<file path="src/rtl/sra_unit_if.sv">
// sra_unit_if: request/response bundle for the arithmetic-shift-right unit.
//   in_valid / data_in / amount : request, driven by the master (issuer).
//   out_valid / data_out        : registered response, driven by the slave (sra_unit).
// N must match the N of the sra_unit the bundle is connected to.
interface sra_unit_if #(
  parameter int N = 16
) ();
  localparam int SW = $clog2(N);

  logic          in_valid;
  logic [N-1:0]  data_in;
  logic [SW-1:0] amount;
  logic          out_valid;
  logic [N-1:0]  data_out;

  modport master (
    output in_valid, data_in, amount,
    input  out_valid, data_out
  );

  modport slave (
    input  in_valid, data_in, amount,
    output out_valid, data_out
  );
endinterface

</file>
<file path="src/rtl/sra_unit.sv">
// sra_unit: registered arithmetic shift right (SRA/SRAI datapath slice).
//   clk   : clock, all state on rising edge.
//   rst_n : synchronous active-low reset; clears out_valid and data_out and
//           drops any request presented on the same edge.
//   bus   : sra_unit_if slave port
//             in_valid/data_in/amount -> request, accepted every cycle (no stall)
//             out_valid/data_out      -> result one cycle after acceptance
// Core is a log2(N)-stage barrel shifter; stage k shifts by 2^k when amount[k]
// is set. N must be a power of two and at least 2.

// One barrel stage: shift right by SHIFT and fill vacated MSBs with the
// operand's original sign bit (passed in, not taken from this stage's input,
// so every stage fills with the same bit regardless of earlier stages).
module sraStage #(
  parameter int N     = 16,
  parameter int SHIFT = 1
) (
  input  logic [N-1:0] din,
  input  logic         sign,
  input  logic         en,
  output logic [N-1:0] dout
);
  assign dout = en ? {{SHIFT{sign}}, din[N-1:SHIFT]} : din;
endmodule

module sra_unit #(
  parameter  int N  = 16,
  localparam int SW = $clog2(N)
) (
  input  logic    clk,
  input  logic    rst_n,
  sra_unit_if.slave bus
);
  logic [SW:0][N-1:0] stageData;
  logic               signBit;
  logic               outValidQ;
  logic [N-1:0]       dataOutQ;

  assign signBit      = bus.data_in[N-1];
  assign stageData[0] = bus.data_in;

  for (genvar k = 0; k < SW; k++) begin : gStage
    sraStage #(.N(N), .SHIFT(1 << k)) uStage (
      .din  (stageData[k]),
      .sign (signBit),
      .en   (bus.amount[k]),
      .dout (stageData[k+1])
    );
  end

  // data_out only loads on accepted requests so it holds across idle cycles.
  always_ff @(posedge clk) begin
    if (!rst_n) begin
      outValidQ <= 1'b0;
      dataOutQ  <= '0;
    end else begin
      outValidQ <= bus.in_valid;
      if (bus.in_valid) dataOutQ <= stageData[SW];
    end
  end

  assign bus.out_valid = outValidQ;
  assign bus.data_out  = dataOutQ;
endmodule

</file>
<file path="src/flat_wrapper.sv">
// flat-port wrapper written by rule: the top's interface ports become plain ports
module sra_unit_flat 
#(
  parameter  int N  = 16,
  localparam int SW = $clog2(N)
)
  (clk, rst_n, bus_in_valid, bus_data_in, bus_amount, bus_out_valid, bus_data_out);
  sra_unit_if #(.N(N)) bus_i ();
  input  logic clk;
  input  logic rst_n;
  input wire logic [$bits(bus_i.in_valid)-1:0] bus_in_valid;
  input wire logic [$bits(bus_i.data_in)-1:0] bus_data_in;
  input wire logic [$bits(bus_i.amount)-1:0] bus_amount;
  output wire logic [$bits(bus_i.out_valid)-1:0] bus_out_valid;
  output wire logic [$bits(bus_i.data_out)-1:0] bus_data_out;
  assign bus_i.in_valid = bus_in_valid;
  assign bus_i.data_in = bus_data_in;
  assign bus_i.amount = bus_amount;
  assign bus_out_valid = bus_i.out_valid;
  assign bus_data_out = bus_i.data_out;
  sra_unit #(.N(N)) u_core (.clk(clk), .rst_n(rst_n), .bus(bus_i));
endmodule
</file>
<file path="config.mk">
export PLATFORM = asap7
export DESIGN_NAME = sra_unit_flat
export DESIGN_NICKNAME = d
export VERILOG_FILES = /design/src/rtl/sra_unit_if.sv /design/src/rtl/sra_unit.sv /design/src/flat_wrapper.sv
export SDC_FILE = /design/constraint.sdc
export NUM_CORES = 1
export LEC_CHECK = 0
export BUFFER_PORTS_ARGS = -buffer_cell BUFx4_ASAP7_75t_R
export CORE_ASPECT_RATIO = 1.5
export CORE_MARGIN = 0.75
export CORE_UTILIZATION = 55
export CORNER = BC
export DETAILED_ROUTE_END_ITERATION = 16
export PLACE_DENSITY_LB_ADDON = 0.2
export SETUP_SLACK_MARGIN = 30.0
export SLEW_MARGIN = 20
export SYNTH_ARGS = -nofsm -noshare
export SYNTH_HDL_FRONTEND = slang
export SYNTH_SLANG_ARGS = --single-unit
export TNS_END_PERCENT = 1
</file>
<file path="constraint.sdc">
# times in ps, capacitances in fF
create_clock -name clk -period 175 [get_ports clk]
set_input_delay 8.75 -clock clk [delete_from_list [all_inputs] [get_ports clk]]
set_output_delay 8.75 -clock clk [all_outputs]
set_load 5 [all_outputs]
</file>
After elaboration in Yosys (flattened, before gate mapping)
Index checks and enable logic that the tools add are counted.

storage, ports and cells
  flip-flop bits (word level) = 17
  input port bits = 23
  output and inout port bits = 17
  logic and storage cells = 6

operators by class
  mux-type cells = 4

operators with widths
  kind                number
  15-bit two-way mux  4

Logic depth before layout (Yosys ltp)
Gate-level depths: netlist of the first run.

  depth in word-level cells = 4
  gate-level depth with buffers = 7
  gate-level depth less buffers = 5

By module
A second synthesis of the first run with hierarchy kept.

unflattened totals
  cell total of the unflattened synthesis = 217
  area, all modules = 23.474 µm²

by module, submodules not included
  module                              times used  cells each  area an instance (µm²)
  sra_unit                            1           88          11.110
  sraStage (u_core.gStage[0].uStage)  1           35          3.251
  sraStage (u_core.gStage[1].uStage)  1           34          3.178
  sraStage (u_core.gStage[2].uStage)  1           32          2.989
  sraStage (u_core.gStage[3].uStage)  1           28          2.945

Worst setup path after synthesis of the first run
Ideal clock, no wire load.

  path type = in2reg
  start = input bus_amount[1]
  end = register u_core.dataOutQ[1] (netlist: u_core.bus.data_out[1])
  arrival time = 119.8 ps
  required time = 159.8 ps
  setup slack = 39.9 ps
  cell stages on the path = 6
  path buffers = 2
  cells stage by stage = BUFx3 -> BUFx3 -> OA211x2 -> AO21x1 -> AOI221x1 -> OA211x2

between the ends
  word-level cells in the longest chain between the ends = 3

ends and longest elaborated chain
  item                              line                RTL
  start: declaration                flat_wrapper.sv:13  input wire logic [$bits(bus_i.amount)-1:0] bus_amount;
  15-bit two-way mux (3 in series)  sra_unit.sv:23      assign dout = en ? {{SHIFT{sign}}, din[N-1:SHIFT]} : din;
  end signal: assignment            sra_unit.sv:58      if (bus.in_valid) dataOutQ <= stageData[SW];
  end: declaration                  sra_unit.sv:37      logic [N-1:0] dataOutQ;

No other way between the ends.
A chain may end at the register's enable or synchronous reset.

Worst setup path after layout of the first run
  start = input bus_amount[0]
  end = register u_core.dataOutQ[0] (netlist: u_core.bus.data_out[0])

between the ends
  word-level cells in the longest chain between the ends = 4

ends and longest elaborated chain
  item                              line
  15-bit two-way mux (4 in series)  sra_unit.sv:23

No other way between the ends.

==> out/results.txt, run 1 <==
The run finished with clean final reports. The cell area after placement was 27.6 µm²; the maximum clock insertion buffer count was 2. VDD sags by at most 8.39 mV. The run gives 20.7% as the M3 usage.

The synthesized flop and latch total works out to 17. For the maximum clock frequency, the log shows 8230 MHz. After detailed routing, the total wire length is 443 µm. TritonCTS built the clock tree. For the number of gates given a new drive strength after cts, the log shows 0. The via count of the first global-routing pass is 1749. The initial utilization of the core area, before any placement, comes to 55.9%.

On the worst path, the slowest cell contributes a delay of 27 ps. Length in cells of the worst reg-to-reg path: 4. The first routing iteration left 48 violations. The floorplan step set the die height to 9.41 µm. The number of hold buffers added after CTS was 0.

The kind of end point of the critical path is a register. The weighted congestion at the end of routability-driven global placement is 0.515, and the synthesized area per cell is 0.112 µm². The worst register-to-register path ends at u_core.bus.data_out[6]. Setup repair after global routing left no endpoint under its margin. For this run, the leading register cell type out of synthesis is DFFHQNx1. The type of the worst setup path was primary input to register.

The maximum net fanout on the critical path came out at 16. For the global-route usage over all layers, the log shows 9.06%. Wire segments on M3 add up to 253 µm in the final route. The logs give 1 for the warning count from the yosys run and 18.2% for the M2 track demand over resource in global routing. Data on the critical path arrives at its endpoint at 145 ps. The via density per instance was 6.27. The final layout contains 263 nets. After synthesis, the netlist uses 31 different library cells. The run gives 253 as the count of fill cells added during filler insertion. The run gives 746 µm as the wire length of the first global-routing pass.

In the final layout, the share of cells above drive strength 1 is 45.2%. The number of endpoints with negative hold slack in the final report came out at 0. For the post-CTS setup buffer count, the log shows 0.

The worst hold path class is primary input to register. The cell type of the slowest stage on the worst timing path was BUFx3. Number of H-tree levels: 1. During placement, the flow inserted port buffers numbering 39. The most common cell after layout, fill and taps aside was BUFx4. The later pin in the worst-skew pair is clocked with a latency of 32 ps. M4 layer usage reported by global route: 1.40%. Detailed placement finished with a half-perimeter wire length of 373 µm.

The tools report the end of the worst hold path as u_core.bus.data_out[5]. The worst setup path is launched from a primary input. The total setup violations reported at the end of the flow is 0, and the area growth from synthesis to final layout is 22.3%. Summed over all layers, the global routing overflow is 0.

The minimum setup slack in the final design was 53.5 ps. The number of vias in the routed layout is 1862. Between clock sinks in the finished design, the worst skew comes to 0 ps.

In the layout the commonest cells are BUFx4, INVx1, OA21x2, OA211x2, DFFHQNx1. Counting every instance in the synthesized netlist gives 205. The run gives 13.8 ps as the post-place setup slack.

The worst path in the final design needs a cycle of 121 ps, including I/O delays and setup. The most congested layer reported by global routing was M3. Once layout is done, the placed cells without fillers occupy 28.0 µm².

Dividing total power by cell area gives a power density of 16800 nW/µm². After detailed routing, the number of remaining DRC violations is 0. The number of ports placed on the die boundary is 40.

In the synthesized netlist the async set-or-reset flop fraction comes to 0%. The first TritonRoute pass finished after 4 iterations. The run gives 63.7 µm² as the area of the die. In the detailed route, the total length drawn on M4 is 27 µm. The die is 6.77 µm wide. The number of placed instances with taps included is 293, and the portion of the post-synthesis area used by sequential elements is 21.6%. Clock-pin slew was measured on the worst setup and hold paths at 23 ps. The placement row count is 29, and the M2 wire length is 148 µm. The run gives 82.5% as the worst-case headroom to the max-slew limit. Traced cell by cell, the critical path runs through BUFx4 -> BUFx3 -> NAND2x1 -> OA211x2 -> AO21x1 -> AO221x1 -> AOI211x1. STA puts the critical path data required time at 198 ps. For this design the static power due to leakage is 0.0162 µW. Counting every net in the synthesized netlist gives 228. The number of cells in the finished layout apart from fillers is 297.

The number of pins with negative max-slew slack in the final report was 0. The worst hold path passes through 2 cells. The startpoint identified for the worst hold timing path is rst_n. The tool flagged a number of max-cap violations equal to 0. CTS placed an instance of BUFx2 at the clock tree root.

Launching point of the worst reg2reg path: u_core.bus.data_out[6]. The logs give 86 ps for the setup slack on the worst flop-to-flop path and 22.9 µm² for the post-synthesis instance area. The logs give 0 ps for the final setup TNS and 41.0 µm² for the placeable core region. The CTS buffer count was 3; the transition time of the tightest slew-check pin was 56.1 ps. The number of sinks on the clock net is 17, and the number of diodes added for antenna fixing is 0. Dividing the detail-routed wire length by the instance count gives 1.49 µm. The post-route antenna net violation count was 0; the final worst-path cycle share was 69.4%. Entering global routing, the biggest net connects 18 pins.
logic make-up (layout without fill, tap and decap cells):
group,after synthesis,in the layout,share of synthesized area [%]
AO/OA/AOI/OAI,87,87,44.2
buffers and inverters,50,84,13.9
flip-flops,17,17,21.6
AND/OR/NAND/NOR,51,51,20.2
critical path: cells and delay by family:
kind	cells	cell delay (ps)
buffers and inverters	2	52
AND/OR/NAND/NOR	1	8
AO/OA/AOI/OAI	4	72
sequential cells by signal (all words and copies together) (netlist names):
name / flops
u_core.bus.out_valid: 1
u_core.bus.data_out: 16
worst max-delay path by stage:
stage	from	to	slack [ps]	depth (start not counted)
after floorplan	bus_amount[1]	u_core.bus.data_out[1]	40	6
after global placement	bus_amount[1]	u_core.bus.data_out[1]	15	6
after detailed placement	bus_amount[1]	u_core.bus.data_out[1]	14	6
after CTS	bus_amount[0]	u_core.bus.data_out[0]	54	7
after global routing	bus_amount[0]	u_core.bus.data_out[0]	48	7
final	bus_amount[0]	u_core.bus.data_out[0]	54	7
final cells by class:
class | instances | area (µm²) | share of cell area (%)
Tap cell | 58 | 1.69 | 6.03
Timing Repair Buffer | 45 | 4.62 | 16.5
Inverter | 35 | 1.55 | 5.51
Multi-Input combinational cell | 138 | 14.8 | 52.7
Clock buffer | 4 | 0.452 | 1.61
Sequential cell | 17 | 4.96 | 17.7
per-stage QoR:
stage	utilization, %	hold WS (ps)	total power [µW]
after global routing	68.4	3.01	483
after global placement	67.3	39.3	365
after CTS	68.4	1.93	471
after detailed placement	67.3	39.3	366
final	68.4	2.86	470
after floorplan	-	33.7	320
per-layer routing:
metal / share of wire [%] / vias up
M1: - / 785
M2: 33 / 965
M3: 57 / 83
M4: 6.1 / 27
M5: 2.9 / 2
M6: 0 / 0
M7: 0 / -
Yosys cell counts, drive strengths merged, types with 4 or more instances:
cell type	number	area [µm²]
NAND2	16	1.40
AO22	5	0.656
NOR2	6	0.583
OR3	6	0.525
AOI211	5	0.875
OAI21	4	0.467
OA21	22	2.25
BUF	15	1.65
AND3	7	0.612
AO21	16	1.40
INV	35	1.55
AND2	10	0.875
OA211	21	2.45
AOI21	6	0.700
DFFHQN	17	4.96
power by group:
part,total [µW],switching (µW),internal [µW]
sequential,163,3.69,159
clock,110,48.4,61.7
combinational,197,101,96.9
total,470,153,318
No activity file was read; power rests on OpenSTA's default activity.
==> run 2, diff against run 1 <==
- clock period: 175 -> 120 ps (I/O delays scaled with it)
==> run 2 against run 1 <==
Total power is 47% higher. Critical endpoint is now bus_data_out[0]. Sequential share of layout area is 2.0 points lower. Global-route usage is 1.5 points higher. Non-clock buffer count is 32 higher. First-iteration DRC count is 60% lower. Largest cell class unchanged. Sequential cell count stayed put. Design area is 13% higher. Clock power hardly changed.
==> out/results.txt, run 2 (synthesis results as in run 1) <==
The run finished with clean final reports. The tools report the clock root buffer as BUFx2. The region available for standard cell placement spans 41.0 µm². The number of cells in the finished layout apart from fillers was 329; the area growth from synthesis to final layout was 38.0%.

In the routed layout, each cell is associated on average with a via count of 6.15. In the layout the commonest cells are INVx1, BUFx3, OA21x2, BUFx4, OA211x2. The worst setup path is of the register to primary output kind. The total overflow left after global routing is 0.

The post-route antenna net violation count is 0, and the number of pins with negative max-slew slack in the final report is 0. The total length of routed wires came out at 499 µm. The run gives 2 as the detailed-router iteration count before antenna repair. After the last flow step, the layout net total stands at 295. Of all nets on the critical path, the largest fanout is 2. Buffers placed on the I/O ports in this run total 39. The average wire per standard cell is 1.52 µm, and the clock latency on the worst-skew pair is 33 ps. The final critical-path required period came out at 106 ps. Measured in cells, the most critical reg-to-reg path has a length of 4. The required time of the worst setup path was 114 ps. The logs give 853 µm for the wire length of the first global-routing pass and 2065 for the via count of the first global-routing pass.

For the worst setup path, the data arrival time is 100 ps. The worst setup path is launched from a register. The tools report the placement row count as 29. For this run, the top clock speed supported by timing is 9460 MHz. Leaving out fill and tap cells, the most frequent cell in the layout is INVx1. After the first detailed-routing iteration, the DRC count stood at 19.

The count of fill cells added during filler insertion came out at 244. The tools report the number of sinks on the clock net as 17. The footprint of the multi-input gates is 14.8 µm².

The leakage power is 0.0194 µW. In this run the power density over the cells is 21800 nW/µm². Entering global routing, the biggest net connects 18 pins. The final clock skew is 0 ps, and the width of the die is 6.77 µm. The tools report the kind of end point of the critical path as a primary output.

For the number of vias in the routed layout, the log shows 2022. The hold-critical path depth came out at 2. In this run, CTS created clock tree buffers numbering 3. The run gives 4.55 ps as the worst hold slack after final layout. Die boundary height: 9.41 µm. The final critical path takes up 88.0% of the cycle. The number of H-tree levels was 1. Starting utilization of the core area: 55.9%.

Weighted congestion at the end of routability-driven global placement: 0.515. The run gives 4.96 µm² as the area taken by flip-flops and latches. For the total length of routed M3 wires, the log shows 288 µm. The number of flip-flops in the largest register is 16. Number of max-cap violations: 0. Setup repair after global routing could not meet its margin everywhere. The maximum clock insertion buffer count was 2; the number of diodes added for antenna fixing was 0.

For this run, the total global-route usage over all layers was measured as 10.5%. The transition time of the tightest slew-check pin is 28.9 ps. The floorplan step defined a die boundary enclosing 63.7 µm². The CTS clock-pin slew for the worst setup and hold paths is 22 ps. TritonCTS built the clock tree. The number of placed instances with taps included is 323, and the share of layout cells above drive strength 1 is 52.8%. The worst IR drop on VDD was 9.23 mV; the remaining routing DRC violations was 0. In this run the tightest slew margin relative to its limit is 91.0%. The tools report the number of ports placed on the die boundary as 40.

Worst hold path class: primary input to register. The logs give 0 for the number of endpoints with negative hold slack in the final report and 151 µm for the M2 wire length. The M4 layer wire length in the routed design is 29 µm. Detailed placement finished with a half-perimeter wire length of 435 µm.

Setup violations remaining at the end of the flow were counted as 0.
run 2: cell types whose count changed in the layout (fill, tap and decap cells not counted), sizes merged:
cell and change:
BUF +32
run 2: path summary, 6_finish.rpt:
path	start	slack (ps)	endpoint
worst max-delay path	u_core.bus.data_out[0]	14	bus_data_out[0]
worst min-delay path	bus_in_valid	5	u_core.bus.data_out[1]
worst max register to register	u_core.bus.data_out[6]	29	u_core.bus.data_out[6]
worst min register to register	u_core.bus.data_out[4]	46	u_core.bus.data_out[4]
run 2: worst max-delay path, cell delays in order, from the launching register on:
cell,delay (ps)
DFFHQNx1,42
INVx1,9
BUFx6f,15
run 2: repair_timing:
item	4_1_cts	5_1_grt
setup endpoints to repair	31	31
pin swaps	0	0
gates resized for setup	25	1
endpoints found under the hold margin	1	0
gates cloned	0	0
hold buffers	1	0
setup buffers	1	0
run 2: through the flow:
stage	cell area (µm²)	setup WS [ps]	total power (µW)	setup TNS (ps)	utilization (%)
floorplan	23.5	0.357	475	0	-
CTS	31.6	14.1	691	0	77.1
global route	31.6	11.1	710	0	77.1
detailed placement	30.6	-28.4	573	-345	74.6
finish	31.6	14.3	690	0	77.1
global placement	30.6	-26.6	571	-321	74.6
run 2: cell type report:
type | instances | share of cell area (%)
clock buffers | 4 | 0.922
well taps | 58 | 5.35
multi-input cells | 138 | 46.9
flip-flops and latches | 17 | 15.7
inverters | 35 | 5.07
repair buffers | 77 | 26.1
run 2: where the power goes:
part	leakage [µW]	internal, µW	total (µW)	switching, µW
sequential	0.00273	232	237	5.33
combinational	0.0165	179	340	161
clock	0.000174	44.6	112	67.6
run 2: per-layer routing:
| metal | vias up | share of wire, % | GRT usage [%] |
|---|---|---|---|
| M7 | - | 0 | 0 |
| M3 | 94 | 58 | 24.9 |
| M6 | 0 | 0 | 0 |
| M2 | 1052 | 30 | 18.8 |
| M5 | 0 | 6.0 | 4.83 |
| M4 | 27 | 5.8 | 1.33 |
| M1 | 849 | - | - |
==> run 3, diff against run 2 <==
- CORE_UTILIZATION: 55 -> 59
- GPL_TIMING_DRIVEN: unset -> 0
- clock period: 120 -> 130 ps (I/O delays scaled with it)
==> run 3 against run 2 <==
Worst setup slack gained 9.1 ps. Global-route usage grew 0.059 points. Wire length shrank 2.2%. Register-to-register slack gained 9 ps. Count of clock-buffer cells in the layout is the same. Die area shrank 5.5%. Critical endpoint is now bus_data_out[4]. Clock skew is the same. Final cell count shrank 7.0%. Via count shrank 2.9%. Clock power grew 32%.
==> out/results.txt, run 3 (synthesis results as in run 1) <==
The length in cells of the worst reg-to-reg path was 4; the M3 usage was 26.4%. The worst IR drop on VDD came out at 11.3 mV. The final layout contains 274 nets. The number of pins with negative max-slew slack in the final report was 0; the maximum net fanout on the critical path was 2. Counting tap cells, the placed design contains a total of 295 instances. The run finished with clean final reports. The clock root buffer is BUFx2. The M4 layer wire length in the routed design is 24 µm, and the maximum clock insertion buffer count is 2.

The width of the die was 6.59 µm. For the pin with the worst max-slew slack, the measured transition is 51.9 ps. The die is 9.13 µm tall. Setup repair after global routing could not meet its margin everywhere.

The number of ports placed on the die boundary is 40, and the final worst-path cycle share is 81.9%. The finished layout holds 306 standard cells, fillers aside. The area growth from synthesis to final layout works out to 32.0%. TritonCTS built the clock tree. The sequential fraction of design power was 33.0%; the starting utilization of the core area was 59.7%.

The register with the most flip-flops in the layout has 16 of them. The total length of routed M3 wires is 293 µm. After filler insertion, the fill cell instance count of the layout stands at 214. After detailed placement, the total cell area comes to 28.6 µm². Global routing consumed, on the M2 layer, 18.9% of the routing resources. The top cell types in the final layout, fill and taps aside, are INVx1, OA21x2, OA211x2, DFFHQNx1. The detailed router placed 1964 vias in this run.

For this design the total switching power over the nets is 216 µW. The logs give 10.6% for the global-route usage over all layers and 30.3 µm² for the area of all placed cells without fillers. In this run the register-to-register setup slack is 38 ps. Launching element type of the critical path: a register. The share of total power dissipated in combinational logic is 44.8%. The total setup violations reported at the end of the flow is 0. The final critical-path required period was 107 ps; the detailed-router iteration count before antenna repair was 4. The library cell used most frequently in the layout, excluding fill and tap cells, is INVx1. Along the worst hold path, the cell count comes to 4. The area of the die came out at 60.2 µm². Across the run, the number of max-cap violations was 0. The CTS clock-pin slew for the worst setup and hold paths is 22 ps, and the worst endpoint data arrival time is 100 ps.

After floorplanning, the core was divided into 28 placement rows. The worst setup path is of the register to primary output kind. Based on the critical path, the design can be clocked at up to 9390 MHz. In this run, the number of DRC markers left after iteration 0 of detailed routing was 42.

For this run, design rule violations remaining after detail routing come to 0. The half-perimeter wire length of the detailed placement result is 395 µm, and the number of buffer cells added on primary ports is 34. The post-route netlist has 49.6% of its cells at a drive strength greater than 1. Of the total power, the share spent switching nets is 32.5%. The run gives 843 µm as the wire length of the first global-routing pass. The via count of the first global-routing pass was 1987. The tree built by TritonCTS fans out to 17 sinks. In this run the power density over the cells is 22000 nW/µm². The clock arrives with 0 ps of skew. The repair_antennas step left the layout with diodes totalling 0.

Wires add up to 488 µm. The worst-case headroom to the max-slew limit came out at 83.8%. The total overflow left after global routing is 0.

The end of the worst hold path is u_core.bus.data_out[6]. The most congested layer reported by global routing is M3. The logs give 1 for the number of H-tree levels and 155 µm for the M2 wire length. The worst setup path is captured at a primary output.

The via density per instance is 6.42. The tools report the critical register-to-register path endpoint as u_core.bus.data_out[12]. At the end of routability-driven placement, the weighted congestion stood at 0.487. The share of power burned in the clock network is 22.2%.

The design draws 666 µW. The internal portion of the total power is 449 µW. In this run the worst setup path begins at u_core.bus.data_out[4].

Once detail routing completed, the nets flagged for antenna violations numbered 0. The clock reaches the later pin of the worst-skew pair after 33 ps. The worst hold path belongs to the class primary input to register. The run gives 124 ps as the required time of the worst setup path. The analysis attributes to cell leakage a power of 0.0186 µW.

The startpoint identified for the worst hold timing path is bus_in_valid. After routing, the total negative slack on setup checks comes to 0 ps. Dividing the detail-routed wire length by the instance count gives 1.59 µm. The launching point of the worst reg2reg path is u_core.bus.data_out[12]. The number of endpoints with negative hold slack in the final report was 0; the maximum number of pins on one net before global-route repair was 11. The logs give 78.8% for the final cell utilization of the core and 38.4 µm² for the placeable core region.

For this run, global-route usage on M4 was measured as 1.08%. The CTS buffer count came out at 3.
## run 3: worst max path at each step
stage | slack [ps] | endpoint
5_1_grt | 20 | bus_data_out[0]
3_3_place_gp | -21 | u_core.bus.data_out[1]
4_1_cts | 24 | bus_data_out[4]
3_5_place_dp | -22 | u_core.bus.data_out[1]
6_report | 23 | bus_data_out[4]
2_1_floorplan | 10 | u_core.bus.data_out[10]
## run 3: worst max-delay path, cell delays in order, from the launching register on
cell and delay (ps):
DFFHQNx1 42, INVx1 10, BUFx6f 15
## run 3: repair_timing
item,in CTS,in global routing
endpoints found under the setup margin,30,27
resized for setup,26,5
hold buffers,2,0
setup buffers,3,0
endpoints found under the hold margin,1,0
gates cloned,2,0
pin swaps,3,1
## run 3: routing by layer
layer  vias to the layer above  part of all wire (%)
M7                           -                     0
M6                           0                     0
M5                           0                   2.9
M4                          23                   4.9
M3                         107                    60
M2                        1027                    32
M1                         807                     -
## run 3: layout make-up
type / instances / area, µm² / area share (%)
multi-input cells: 138 / 14.8 / 49.1
flip-flops and latches: 17 / 4.96 / 16.4
repair buffers: 41 / 4.58 / 15.1
plain buffers: 15 / 2.17 / 7.18
well taps: 56 / 1.63 / 5.40
inverters: 35 / 1.62 / 5.35
clock buffers: 4 / 0.452 / 1.49
## run 3: through the flow
| step | setup WS (ps) | hold slack [ps] |
|---|---|---|
| after CTS | 23.7 | 1.32 |
| after global routing | 20.2 | 2.72 |
| after global placement | -21.4 | 35.2 |
| after detailed placement | -22.1 | 35.6 |
| after floorplan | 9.86 | 31.5 |
| final | 23.5 | 2.34 |
## run 3: power groups by stage
stage	Combinational, µW	Sequential (µW)	Clock [µW]
after floorplan	212	226	0
after global placement	278	227	0
after detailed placement	279	227	0
after global routing	309	220	155
after CTS	295	219	147
final	298	220	148
